==> src/rtl/i2c_regmem_read_prefetch.sv <==
// ---------------------------------------------------------------------------
// i2c_regmem_read_prefetch
//
// Read-side sequencer between the I2C slave byte engine and the read port of
// the register mirror memory. A byte pointer loaded by the I2C master is
// auto-incremented, and bytes are pre-fetched into a small FIFO so that the
// next byte is ready before the slave engine asks for it. The memory has a
// fixed read latency with no handshake. A valid-bit shift register tracks
// outstanding reads, so returns issued before a pointer reload can be dropped.
//
// Ports
//   iClk        system clock, rising edge
//   iRst_n      asynchronous active-low reset
//   iPtrLoad    strobe: load ivPtr as the new read pointer (flushes FIFO)
//   ivPtr       new pointer value, sampled with iPtrLoad
//   iRdReq      strobe: consume the head byte
//   ovRdData    head byte, valid while oRdRdy=1 (0 otherwise)
//   oRdRdy      FIFO not empty
//   ovHeadAddr  byte address of ovRdData
//   oUnderflow  one-cycle pulse after an iRdReq that found the FIFO empty
//   ovMemAddr   registered read address to the memory
//   ivMemData   memory read data, RD_LAT clocks after ovMemAddr
// ---------------------------------------------------------------------------
module i2c_regmem_read_prefetch #(
   parameter int ADDR_W = 12,
   parameter int RD_LAT = 2,
   parameter int DEPTH  = 2
) (
   input  logic              iClk,
   input  logic              iRst_n,
   input  logic              iPtrLoad,
   input  logic [ADDR_W-1:0] ivPtr,
   input  logic              iRdReq,
   output logic [7:0]        ovRdData,
   output logic              oRdRdy,
   output logic [ADDR_W-1:0] ovHeadAddr,
   output logic              oUnderflow,
   output logic [ADDR_W-1:0] ovMemAddr,
   input  logic [7:0]        ivMemData
);

   localparam int IDX_W = (DEPTH > 1) ? $clog2(DEPTH) : 1;
   localparam int CNT_W = $clog2(DEPTH + 1);
   localparam int CR_W  = $clog2(DEPTH + RD_LAT + 3);

   typedef enum logic [1:0] {S_IDLE, S_FILL, S_READY} state_t;

   state_t            r_state;
   state_t            w_next_state;
   logic [ADDR_W-1:0] r_fetch_ptr;
   logic [ADDR_W-1:0] r_mem_addr;
   logic [ADDR_W-1:0] r_head_addr;
   // Bit 0 is set on the edge a fetch is issued (address visible that
   // cycle); bit RD_LAT is set while the matching ivMemData is valid.
   logic [RD_LAT:0]   r_vld;
   logic [7:0]        r_fifo [DEPTH];
   logic [IDX_W-1:0]  r_wr_idx;
   logic [IDX_W-1:0]  r_rd_idx;
   logic [CNT_W-1:0]  r_count;
   logic              r_underflow;

   logic              w_rdy;
   logic              w_consume;
   logic              w_return;
   logic              w_issue;
   logic [CR_W-1:0]   w_inflight;
   logic [CR_W-1:0]   w_credit;
   logic [CR_W-1:0]   w_credit_after_pop;
   logic [CR_W-1:0]   w_next_credit;

   function automatic logic [IDX_W-1:0] f_idx_inc(input logic [IDX_W-1:0] v);
      return (v == IDX_W'(DEPTH - 1)) ? '0 : v + IDX_W'(1);
   endfunction

   // Credit accounting: FIFO entries plus outstanding reads never exceed
   // DEPTH, so a returning byte always finds a free slot. A read consumed
   // this cycle frees its slot immediately, letting a fetch issue on the
   // same edge and keeping back-to-back reads gap-free once DEPTH covers
   // the round trip.
   // NOTE: combinational blocks use blocking '=' and assign every output a
   // default first, so no path through the block leaves a value held (which
   // would infer a latch).
   always_comb begin
      w_rdy      = (r_count != '0);
      w_consume  = iRdReq & w_rdy & ~iPtrLoad;
      w_return   = r_vld[RD_LAT];
      w_inflight = '0;
      for (int i = 0; i <= RD_LAT; i++) begin
         w_inflight = w_inflight + CR_W'(r_vld[i]);
      end
      w_credit           = CR_W'(r_count) + w_inflight;
      w_credit_after_pop = w_credit - CR_W'(w_consume);
      w_issue            = (r_state != S_IDLE) && !iPtrLoad &&
                           (w_credit_after_pop < CR_W'(DEPTH));
      w_next_credit      = w_credit_after_pop + CR_W'(w_issue);
   end

   always_comb begin
      w_next_state = r_state;
      if (iPtrLoad) begin
         w_next_state = S_FILL;
      end else if (r_state != S_IDLE) begin
         w_next_state = (w_next_credit == CR_W'(DEPTH)) ? S_READY : S_FILL;
      end
   end

   // NOTE: clocked state uses non-blocking '<=' so every register samples
   // the pre-edge values regardless of statement order.
   always_ff @(posedge iClk or negedge iRst_n) begin
      if (!iRst_n) begin
         r_state     <= S_IDLE;
         r_fetch_ptr <= '0;
         r_mem_addr  <= '0;
         r_head_addr <= '0;
         r_vld       <= '0;
         r_wr_idx    <= '0;
         r_rd_idx    <= '0;
         r_count     <= '0;
         r_underflow <= 1'b0;
      end else begin
         r_state <= w_next_state;
         if (iPtrLoad) begin
            // The load edge itself issues the fetch of ivPtr and wipes all
            // older in-flight reads, so stale returns never reach the FIFO.
            r_mem_addr  <= ivPtr;
            r_fetch_ptr <= ivPtr + ADDR_W'(1);
            r_head_addr <= ivPtr;
            r_vld       <= {{RD_LAT{1'b0}}, 1'b1};
            r_wr_idx    <= '0;
            r_rd_idx    <= '0;
            r_count     <= '0;
            r_underflow <= 1'b0;
         end else begin
            r_vld <= {r_vld[RD_LAT-1:0], w_issue};
            if (w_issue) begin
               r_mem_addr  <= r_fetch_ptr;
               r_fetch_ptr <= r_fetch_ptr + ADDR_W'(1);
            end
            if (w_return) begin
               r_wr_idx <= f_idx_inc(r_wr_idx);
            end
            if (w_consume) begin
               r_rd_idx    <= f_idx_inc(r_rd_idx);
               r_head_addr <= r_head_addr + ADDR_W'(1);
            end
            r_count     <= r_count + CNT_W'(w_return) - CNT_W'(w_consume);
            r_underflow <= iRdReq & ~w_rdy;
         end
      end
   end

   // NOTE: the FIFO storage has no reset; occupancy is governed by r_count
   // and the read port is gated while empty, so stale contents never leak.
   always_ff @(posedge iClk) begin
      if (!iPtrLoad && w_return) begin
         r_fifo[r_wr_idx] <= ivMemData;
      end
   end

   assign ovRdData   = w_rdy ? r_fifo[r_rd_idx] : 8'h00;
   assign oRdRdy     = w_rdy;
   assign ovHeadAddr = r_head_addr;
   assign oUnderflow = r_underflow;
   assign ovMemAddr  = r_mem_addr;

endmodule

==> config.mk <==
export PLATFORM = ihp-sg13g2
export DESIGN_NAME = i2c_regmem_read_prefetch
export DESIGN_NICKNAME = d
export VERILOG_FILES = /design/src/rtl/i2c_regmem_read_prefetch.sv
export SDC_FILE = /design/constraint.sdc
export NUM_CORES = 1
export LEC_CHECK = 0
export BUFFER_PORTS_ARGS = -buffer_cell sg13g2_buf_4
export CORE_AREA = 20 20 132 135
export CTS_BUF_LIST = sg13g2_buf_4 sg13g2_buf_8 sg13g2_buf_16
export DETAILED_ROUTE_END_ITERATION = 8
export DIE_AREA = 0 0 152 155
export PLACE_DENSITY = 0.85
export SETUP_SLACK_MARGIN = 0.3
export SYNTH_ARGS = -nofsm -noshare
export SYNTH_HDL_FRONTEND = slang
export SYNTH_SLANG_ARGS = --single-unit
==> constraint.sdc <==
create_clock -name iClk -period 1.8 [get_ports iClk]
set_clock_uncertainty 0.05 [all_clocks]
set_input_delay 0.09 -clock iClk [delete_from_list [all_inputs] [get_ports iClk]]
set_output_delay 0.09 -clock iClk [all_outputs]
set_load 0.01 [all_outputs]
==> summary.md, run 1 <==
| Metric | Value |
|---|---|
| Tap Count | 0 |
| Required time of the critical path | 2.08 ns |
| Core Rows | 29 |
| Total GRT Usage | 0.0808 |
| Biggest area consumer among synthesized cells | dfrbpq_1 |
| Via density | 6.22 |
| MaxCap Viol Count | 0 |
| Non-filler cells, final | 544 |
| Sequential group share of total power | 0.466 |
| Largest net degree at the start of global routing | 17 |
| DRC | 0 |
| Drt first pass iters | 4 |
| Initial antenna violation count | 0 |
| Full die area | 23600 um^2 |
| Worst-margin pin slew | 0.548 ns |
| Vias in the first global route | 3342 |
| DR WL/cell | 25.5 um |
| Crit Path Max Fanout | 8 |
| Root Driver | buf_4 |
| CP Data Arrival Time | 1.78 ns |
| Port Buffers | 57 |
| Routability cong. | 0.523 |
| Area grow syn2layout | 36.5% |
| Max-fanout violation count | 1 |
| Status | finished, violations left |
| WS Path Type | reg2reg |
| Die outline width | 152 um |
| Io pins | 58 |
| Clk slew on worst S/H paths | 0.03 ns |
| Syn. warnings | 1 |
| Slew HR | 0.781 |
| Sw power | 943 uW |
| Post-synth top area share | 0.469 |
| Leakage | 300 nW |
| Clock Latency Late Sink | 0.46 ns |
| Share of cells above drive strength 1 | 0.213 |
| Fin crit share | 0.835 |
| Initial Util | 0.529 |
| Core area | 12300 um^2 |
| Syn Inst Count | 399 |
| DP Cell Count | 490 |
| Setup-failing EPs final | 0 |
| #FFs+latches synth | 62 |
| Fin crit period | 1.50 ns |
| Final hold vios | 0 |
| Worst setup EP type | register |
| Hold Path Class | in2reg |
| Maximum vdd drop | 0.00945 V |
| Synth area leaders | dfrbpq_1, mux2_1, nand2_1 |
| Drt total wl | 13900 um |
| Fin nets | 568 |
| Post-Syn Area | 6480 um^2 |
| Die Ht | 155 um |
| Failing checks | max-fanout violations |
| Avg Inst Size Synth | 16.2 um^2 |
| DRT iter0 DRCs | 238 |
| Grt ovf | 0 |
| Worst Setup Start Kind | register |
| First-pass GRT wire length | 21600 um |
| Cell area power density | 545 nW/um^2 |
| DP Wirelength | 9780 um |
| Distinct cells, synth | 35 |
| Post-route ant nets | 0 |
| RSZ-0062 raised after global routing | true |
| H-tree Lvls | 4 |
| CTS tree | done |
| Count of final max-slew check failures | 0 |
| Part of the Yosys area used for sequential elements | 0.469 |
| Net Sw Frac | 0.196 |
| Share of total power in combinational logic | 0.150 |
| Pint | 3.88 mW |
| Setup TNS | 0 ns |
| Fill count | 507 |
| CTS Buf Count | 17 |
| Max clock buf depth | 2 |
| Sink Count | 62 |
| Fmax | 666 MHz |
| Number of antenna diodes | 0 |
| Clk pwr share | 0.385 |
| Vias | 3384 |
sequential cells by signal, summed over array words and instances, names as in the netlist:
| register | count |
|---|---|
| oUnderflow | 1 |
| ovHeadAddr | 12 |
| ovMemAddr | 12 |
| r_count | 2 |
| r_fetch_ptr | 12 |
| r_fifo | 16 |
| r_rd_idx | 1 |
| r_state | 2 |
| r_vld | 3 |
| r_wr_idx | 1 |
power groups by stage:
stage	Clock, mW	Sequential [mW]	Combinational, mW
finish	1.85	2.25	0.722
global route	1.94	2.26	0.787
CTS	1.88	2.24	0.685
detailed placement	0	2.26	0.623
global placement	0	2.25	0.601
floorplan	0	2.24	0.391
layout by cell type, fill, tap and decap left out, drive strengths merged, types with 13 or more instances in the layout:
cell,count
buf,128
dfrbpq,62
nand2,46
a21oi,43
nor2,25
dlygate4sd3,24
inv,21
mux2,19
nand3,19
xnor2,17
a22oi,17
o21ai,16
tiehi,16
nand2b,15
nor2b,13
critical path, cell delays in order, from the launching register on:
cell,delay (ns)
dfrbpq_1,0.19
buf_8,0.09
and2_1,0.08
a22oi_1,0.14
nand4_1,0.19
or4_1,0.25
buf_4,0.10
buf_1,0.07
or4_1,0.18
nand3_1,0.04
what timing repair did:
item / CTS / global route
hold buffers: 24 / 0
setup buffers: 5 / 6
pin swaps: 4 / 10
setup endpoints to repair: 26 / 30
gates resized for setup: 12 / 18
endpoints found under the hold margin: 61 / 0
cells in the mapped netlist (all sizes together):
cell type,instances
or4,3
or2,4
or3,3
dfrbpq,62
nand4,11
xnor2,17
nor2b,13
nand2b,15
nand3,19
nor2,25
buf,24
o21ai,16
a21o,6
and4,2
tiehi,1
a21oi,43
and2,4
inv,19
a22oi,17
nor4,6
xor2,4
a221oi,2
mux2,19
nand2,46
nor3,11
nand3b,3
and3,4
final cells by class:
| cell class | instances | area [um^2] | share of cell area |
|---|---|---|---|
| clock inverters | 2 | 10.9 | 0.00123 |
| repair buffers | 135 | 1740 | 0.197 |
| clock buffers | 17 | 740 | 0.0836 |
| tie cells | 16 | 116 | 0.0131 |
| multi-input cells | 293 | 3100 | 0.350 |
| flip-flops and latches | 62 | 3040 | 0.344 |
| inverters | 19 | 103 | 0.0117 |
kinds of logic (layout without fill, tap and decap cells):
| logic type | count (synthesis) | count (layout) | synth area share |
|---|---|---|---|
| simple gates | 169 | 169 | 0.235 |
| compound gates | 84 | 84 | 0.138 |
| flops | 62 | 62 | 0.469 |
| buf+inv | 43 | 173 | 0.0574 |
| xor+xnor | 21 | 21 | 0.0470 |
| mux | 19 | 19 | 0.0532 |
| other cells | 1 | 16 | 0.00112 |
per-layer routing:
metal	GRT usage	routed length, um	vias up
Metal1	-	-	1716
Metal2	0.221	7780	1561
Metal3	0.115	5610	105
Metal4	0.00198	486	2
Metal5	0	8	-
metrics by stage:
step,util,area [um^2],hold slack (ns),setup WS [ns],power (mW)
floorplan,-,6590,0.137,0.361,2.63
global placement,0.609,7470,0.211,0.211,2.85
detailed placement,0.609,7470,0.216,0.112,2.88
CTS,0.710,8700,0.137,0.305,4.80
global route,0.722,8850,0.140,0.246,4.99
finish,0.722,8850,0.162,0.298,4.82
final timing paths:
check                                  start  slack (ns)              to  depth (start not counted)
max in group asynchronous             iRst_n        1.00   ovHeadAddr[6]                          4
worst min-delay path            ivMemData[3]        0.16    r_fifo[0][3]                          3
worst min register to register  ovMemAddr[2]        0.25    ovMemAddr[2]                          2
min in group asynchronous             iRst_n        0.17  r_fetch_ptr[7]                          2
worst max register to register      r_vld[1]        0.30  r_fetch_ptr[4]                          9
worst max-delay path                r_vld[1]        0.30  r_fetch_ptr[4]                          9
No activity file was read; power rests on OpenSTA's default activity.
==> run 2: changes to the inputs <==
--- a/config.mk
+++ b/config.mk
@@ -6,11 +6,11 @@
 export NUM_CORES = 1
 export LEC_CHECK = 0
 export BUFFER_PORTS_ARGS = -buffer_cell sg13g2_buf_4
-export CORE_AREA = 20 20 132 135
+export CORE_AREA = 20 20 133 136
 export CTS_BUF_LIST = sg13g2_buf_4 sg13g2_buf_8 sg13g2_buf_16
 export DETAILED_ROUTE_END_ITERATION = 8
-export DIE_AREA = 0 0 152 155
-export PLACE_DENSITY = 0.85
+export DIE_AREA = 0 0 153 156
+export PLACE_DENSITY = 0.87
 export SETUP_SLACK_MARGIN = 0.3
 export SYNTH_ARGS = -nofsm -noshare
 export SYNTH_HDL_FRONTEND = slang
==> constraint.sdc (replaced) <==
create_clock -name iClk -period 1.3 [get_ports iClk]
set_clock_uncertainty 0.05 [all_clocks]
set_input_delay 0.065 -clock iClk [delete_from_list [all_inputs] [get_ports iClk]]
set_output_delay 0.065 -clock iClk [all_outputs]
set_load 0.01 [all_outputs]
==> run 2 against run 1 <==
Against the previous run: the flow finishes with violations (negative hold slack, max-fanout violations, negative setup slack); combinational power rose by 65%; final cell count rose by 14%; largest cell class unchanged; sequential share of layout area fell by 3.0 points; non-clock buffer count rose by 63; register-to-register slack got worse by 0.53 ns; sequential power rose by 39%.
==> summary.md, run 2 (synthesis gave the netlist of run 1 again) <==
| Metric | Value |
|---|---|
| Status | finished, violations left |
| Failing checks | negative hold slack, max-fanout violations, negative setup slack |
| Count of final max-slew check failures | 0 |
| Largest net degree at the start of global routing | 17 |
| Clk slew on worst S/H paths | 0.04 ns |
| CTS Buf Count | 17 |
| DR WL/cell | 31.0 um |
| RSZ-0062 raised after global routing | true |
| Number of antenna diodes | 0 |
| Die outline width | 153 um |
| Fmax | 653 MHz |
| Leakage | 278 nW |
| Post-route ant nets | 0 |
| Slew HR | 0.869 |
| Worst setup EP type | register |
| Vias | 4116 |
| Final Util | 0.786 |
| Largest Register | r_fifo |
| DRC | 0 |
| Area grow syn2layout | 50.0% |
| Setup TNS | -6.21 ns |
| Fin crit period | 1.53 ns |
| Grt ovf | 0 |
| Final hold vios | 3 |
| Root Driver | buf_4 |
| Max FFs per register | 16 |
| Total GRT Usage | 0.0939 |
| Setup-failing EPs final | 40 |
| Worst Setup Start Kind | register |
| Maximum vdd drop | 0.0122 V |
| WS Path Type | reg2reg |
| DP Wirelength | 10900 um |
| Crit Path Max Fanout | 7 |
| Cell area power density | 722 nW/um^2 |
| Drt first pass iters | 5 |
| Full die area | 23900 um^2 |
| Core Rows | 29 |
| Max clock buf depth | 2 |
| Cell Area, Placed | 7900 um^2 |
| DRT iter0 DRCs | 410 |
| MaxCap Viol Count | 0 |
| First-pass GRT wire length | 25500 um |
| Fill count | 405 |
| Initial Util | 0.524 |
| Drt total wl | 19200 um |
| Share of cells above drive strength 1 | 0.263 |
| Sink Count | 62 |
| Finished Cell Area | 9720 um^2 |
| Die Ht | 156 um |
| Fin crit share | 1.18 |
| Vias in the first global route | 3748 |
| Routability cong. | 0.511 |
| Most frequent cells in the layout | buf_1, buf_4, dfrbpq_1, nand2_1, inv_1 |
| Hold Path Class | in2reg |
| Commonest non-fill, non-tap cell in the layout | buf_1 |
| Core area | 12400 um^2 |
| Via density | 6.65 |
| Clock Latency Late Sink | 0.46 ns |
| Io pins | 58 |
| Required time of the critical path | 1.57 ns |
| Setup slack after layout | -0.232 ns |
| H-tree Lvls | 4 |
| Initial antenna violation count | 0 |
| Port Buffers | 57 |
| WHS | -0.165 ns |
| Max-fanout violation count | 1 |
| Fin nets | 631 |
| Tap Count | 0 |
| Hold buffer count at cts | 25 |
| Worst-margin pin slew | 0.328 ns |
| CTS tree | done |
| CP Data Arrival Time | 1.80 ns |
==> run 2: cell count changes in the layout (fill, tap and decap cells not counted), moves of 10 or more <==
cell	before	now
buf_1	36	86
a21oi_1	30	13
a21oi_2	13	30
buf_8	6	17
inv_1	21	31
==> run 2: per-stage QoR <==
step                      setup WS [ns]  power [mW]  std cells
after detailed placement        -0.0870        4.09        531
after global placement          -0.0212        4.03        531
after global routing             -0.307        7.23        619
after CTS                       -0.0734        6.83        599
final                            -0.232        7.02        619
after floorplan                  -0.122        3.69        414
==> run 2: layout make-up <==
cell class | count | area, um^2 | share of cell area
inverters | 19 | 107 | 0.0110
repair buffers | 198 | 2400 | 0.246
clock buffers | 17 | 740 | 0.0761
clock inverters | 14 | 76.2 | 0.00784
multi-input cells | 293 | 3240 | 0.333
tie cells | 16 | 116 | 0.0119
flip-flops and latches | 62 | 3050 | 0.313
==> run 2: power by group <==
part           internal [mW]  switching [mW]
logic                  0.607           0.584
registers               2.96           0.176
clock network           1.91           0.785
total                   5.47            1.54
==> run 2: metal layers <==
layer / global-route usage / share of wire / routed length (um) / vias to the layer above
Metal5: 0 / 0.0014 / 27 / -
Metal4: 0.00819 / 0.12 / 2300 / 5
Metal3: 0.127 / 0.36 / 7000 / 325
Metal2: 0.260 / 0.51 / 9890 / 1926
Metal1: - / - / - / 1860
==> run 2: worst max-delay path: stages, from the launching register on <==
cell	delay, ns
dfrbpq_2	0.21
buf_1	0.11
buf_1	0.09
o21ai_1	0.09
a21oi_1	0.09
nor3_2	0.15
buf_1	0.11
buf_1	0.07
buf_1	0.07
buf_2	0.08
or2_1	0.10
a221oi_1	0.05
nor3_1	0.12
==> run 2: repair_timing <==
| item | CTS | global route |
|---|---|---|
| setup buffers | 12 | 20 |
| pin swaps | 12 | 30 |
| setup endpoints to repair | 64 | 57 |
| resized for setup | 19 | 47 |
| endpoints found under the hold margin | 76 | 4 |
==> run 2: path summary, 6_finish.rpt <==
| check | from | endpoint | slack (ns) | depth (start not counted) |
|---|---|---|---|---|
| min in group asynchronous | iRst_n | ovHeadAddr[7] | 0.14 | 2 |
| hold reg to reg | ovMemAddr[1] | ovMemAddr[1] | 0.26 | 2 |
| setup / recovery | r_vld[1] | r_state[1] | -0.23 | 12 |
| setup reg to reg | r_vld[1] | r_state[1] | -0.23 | 12 |
| hold / removal | ivPtr[0] | ovHeadAddr[0] | -0.17 | 3 |
| max in group asynchronous | iRst_n | ovMemAddr[2] | 0.57 | 4 |
==> run 3: changes to the inputs <==
--- a/config.mk
+++ b/config.mk
@@ -5,12 +5,13 @@
 export SDC_FILE = /design/constraint.sdc
 export NUM_CORES = 1
 export LEC_CHECK = 0
+export ABC_AREA = 1
 export BUFFER_PORTS_ARGS = -buffer_cell sg13g2_buf_4
-export CORE_AREA = 20 20 133 136
+export CORE_AREA = 20 20 130 133
 export CTS_BUF_LIST = sg13g2_buf_4 sg13g2_buf_8 sg13g2_buf_16
 export DETAILED_ROUTE_END_ITERATION = 8
-export DIE_AREA = 0 0 153 156
-export PLACE_DENSITY = 0.87
+export DIE_AREA = 0 0 150 153
+export PLACE_DENSITY = 0.86
 export SETUP_SLACK_MARGIN = 0.3
 export SYNTH_ARGS = -nofsm -noshare
 export SYNTH_HDL_FRONTEND = slang
==> run 3 against run 2 <==
Against the previous run: the flow still finishes with violations (negative hold slack, max-fanout violations, negative setup slack); setup slack lost 0.34 ns; synthesized cell count up 3.0%; final cell count up 13%; sequential power rose by 25%; largest cell class is now sequential cells; highest routed layer unchanged.
==> summary.md, run 3 <==
| Metric | Value |
|---|---|
| Metal2 wire length | 10300 um |
| Worst setup EP type | register |
| Routability cong. | 0.514 |
| First-pass GRT wire length | 28000 um |
| Maximum vdd drop | 0.0104 V |
| Root Driver | buf_4 |
| Crit path cell chain | inv_1, nand2_2, nand3_1, a21oi_2, xnor2_1, xnor2_1, nand2b_2, o21ai_1, buf_8, buf_8, nand2_2, nand2_2 |
| Vias in the first global route | 3834 |
| Max clock buf depth | 2 |
| Commonest register cell after synthesis | dfrbpq_1 |
| Crit Path Max Fanout | 7 |
| Full die area | 23000 um^2 |
| Port Buffers | 57 |
| Worst reg2reg path depth | 12 |
| Syn. warnings | 1 |
| Syn Inst Count | 411 |
| Worst-margin pin slew | 0.331 ns |
| Hold buffer count at cts | 20 |
| Metal3 Wirelength | 7550 um |
| Clk slew on worst S/H paths | 0.04 ns |
| #FFs+latches synth | 62 |
| Largest net degree at the start of global routing | 17 |
| Fmax | 534 MHz |
| CP Data Arrival Time | 2.16 ns |
| DRC | 0 |
| Grt ovf | 0 |
| DP Wirelength | 10100 um |
| Compound-cell area share of the yosys netlist | 0.130 |
| Drt total wl | 21800 um |
| Core area | 12000 um^2 |
| Fin nets | 712 |
| MaxCap Viol Count | 0 |
| Synth area leaders | dfrbpq_1, nand2_1, o21ai_1 |
| Biggest area consumer among synthesized cells | dfrbpq_1 |
| Area grow syn2layout | 66.9% |
| Avg Inst Size Synth | 14.6 um^2 |
| Clock Latency Late Sink | 0.46 ns |
| Tap Count | 0 |
| Setup slack after layout | -0.573 ns |
| Mux share of post-synthesis cell area | 0.00604 |
| CP bufs+invs | 3 |
| Max FFs per register | 16 |
| Share of cells above drive strength 1 | 0.330 |
| Setup-failing EPs final | 48 |
| WL Metal4 | 3870 um |
| Number of antenna diodes | 0 |
| Io pins | 58 |
| Status | finished, violations left |
| Non-filler cells, final | 700 |
| H-tree Lvls | 4 |
| Most frequent cells in the layout | buf_1, inv_1, nand2_2, nand2_1 |
| DRT iter0 DRCs | 487 |
| CP dominant cell by count | nand2_2 |
| Synth top cells by count | nand2_1, dfrbpq_1, inv_1 |
| Slew HR | 0.868 |
| Die outline width | 150 um |
| R2r startpoint | r_vld[1] |
| CTS Buf Count | 17 |
| Final hold vios | 5 |
| Post-synth top area share | 0.506 |
| Largest family of logic cells by synthesized area | simple AND/OR/NAND/NOR gates |
| Worst Hold Path Cells | 4 |
| Die Ht | 153 um |
| Commonest non-fill, non-tap cell in the layout | buf_1 |
| CTS tree | done |
| Drt first pass iters | 6 |
| Leakage | 250 nW |
| Count of final max-slew check failures | 0 |
| XOR/XNOR Fraction of Synth Area | 0.0387 |
| Crit path max-delay cell type | xnor2_1 |
| Cell area power density | 969 nW/um^2 |
| DR WL/cell | 31.1 um |
| Final Util | 0.836 |
| Crit path from | r_vld[1] |
| Crit. path cell count | 12 |
| Post-Syn Area | 6010 um^2 |
| WS Path Type | reg2reg |
| Failing checks | negative hold slack, max-fanout violations, negative setup slack |
| Hold Path Class | in2reg |
| WHS | -0.177 ns |
| Largest Register | r_fifo |
| Core Rows | 29 |
| Worst Setup Start Kind | register |
| Hold Crit Start | ivPtr[5] |
| Fin crit period | 1.87 ns |
| Initial Util | 0.501 |
| Most frequent cell after synthesis | nand2_1 |
| Part of the Yosys area used for sequential elements | 0.506 |
| Distinct cells, synth | 28 |
| Finished Cell Area | 10000 um^2 |
| Total GRT Usage | 0.110 |
| Cell Area, Placed | 7610 um^2 |
| DP Cell Count | 562 |
| Vias | 4454 |
| Max-fanout violation count | 1 |
| RSZ-0062 raised after global routing | true |
| Top Family by Delay on Critical Path | simple AND/OR/NAND/NOR gates |
| Sink Count | 62 |
| Required time of the critical path | 1.59 ns |
| Post-route ant nets | 0 |
| Simple-gate share of the synthesized area | 0.231 |
| Initial antenna violation count | 0 |
| CP peak stage delay | 0.23 ns |
| Via density | 6.36 |
| Fin crit share | 1.44 |
[run 3: cell count changes in the layout (fill, tap and decap cells not counted), sizes merged, moves of 11 or more]
cell,delta
nand2,+78
nand2b,-11
o21ai,+23
inv,+38
nand4,-11
buf,+67
mux2,-17
[run 3: worst paths after layout]
kind	endpoint	slack [ns]
worst min-delay path	ovHeadAddr[5]	-0.18
worst max-delay path	r_fetch_ptr[10]	-0.57
min in group asynchronous	r_fetch_ptr[7]	0.13
worst max register to register	r_fetch_ptr[10]	-0.57
max in group asynchronous	r_fetch_ptr[1]	0.60
worst min register to register	ovMemAddr[9]	0.24
[run 3: cells by family after synthesis]
family                 Yosys count
buffers and inverters           74
flip-flops                      62
XOR/XNOR                        16
AO/OA/AOI/OAI                   83
multiplexers                     2
AND/OR/NAND/NOR                173
other                            1
[run 3: worst min-delay path, stage by stage]
cell and delay (ns):
buf_4 0.06, nand2_1 0.05, buf_1 0.07, a22oi_1 0.05
[run 3: metal layers]
metal | share of wire | track usage
Metal5 | 0.0023 | 0
Metal2 | 0.47 | 0.308
Metal4 | 0.18 | 0.0191
Metal3 | 0.35 | 0.134
[run 3: where the power goes]
group          switching, mW  total, mW  internal, mW
clock network          0.801       2.71          1.91
logic                   1.59       3.09          1.50
registers              0.362       3.91          3.55
[run 3: area by class of cell]
class                           count  area (um^2)
Clock buffer                       17          740
Clock inverter                     14         76.2
Timing Repair Buffer              260         2980
Tie cell                           16          116
Sequential cell                    62         3050
Inverter                           57          336
Multi-Input combinational cell    274         2730
Fill cell                         339         1970
[run 3: repair_timing]
action                     4_1_cts  5_1_grt
setup endpoints to repair       50       65
hold endpoints to repair        51        5
resized for setup               42       84
pin swaps                       23       35
setup buffers                   59       28
[run 3: per-stage QoR]
| stage | setup slack [ns] | TNS, ns | power, mW | hold slack [ns] |
|---|---|---|---|---|
| 2_1_floorplan | -0.134 | -3.01 | 4.86 | 0.111 |
| 3_3_place_gp | -0.165 | -3.71 | 5.70 | 0.208 |
| 3_5_place_dp | -0.251 | -5.80 | 5.82 | 0.215 |
| 4_1_cts | -0.259 | -6.48 | 8.76 | -0.188 |
| 5_1_grt | -0.655 | -20.08 | 10.0 | -0.174 |
| 6_report | -0.573 | -17.18 | 9.71 | -0.177 |
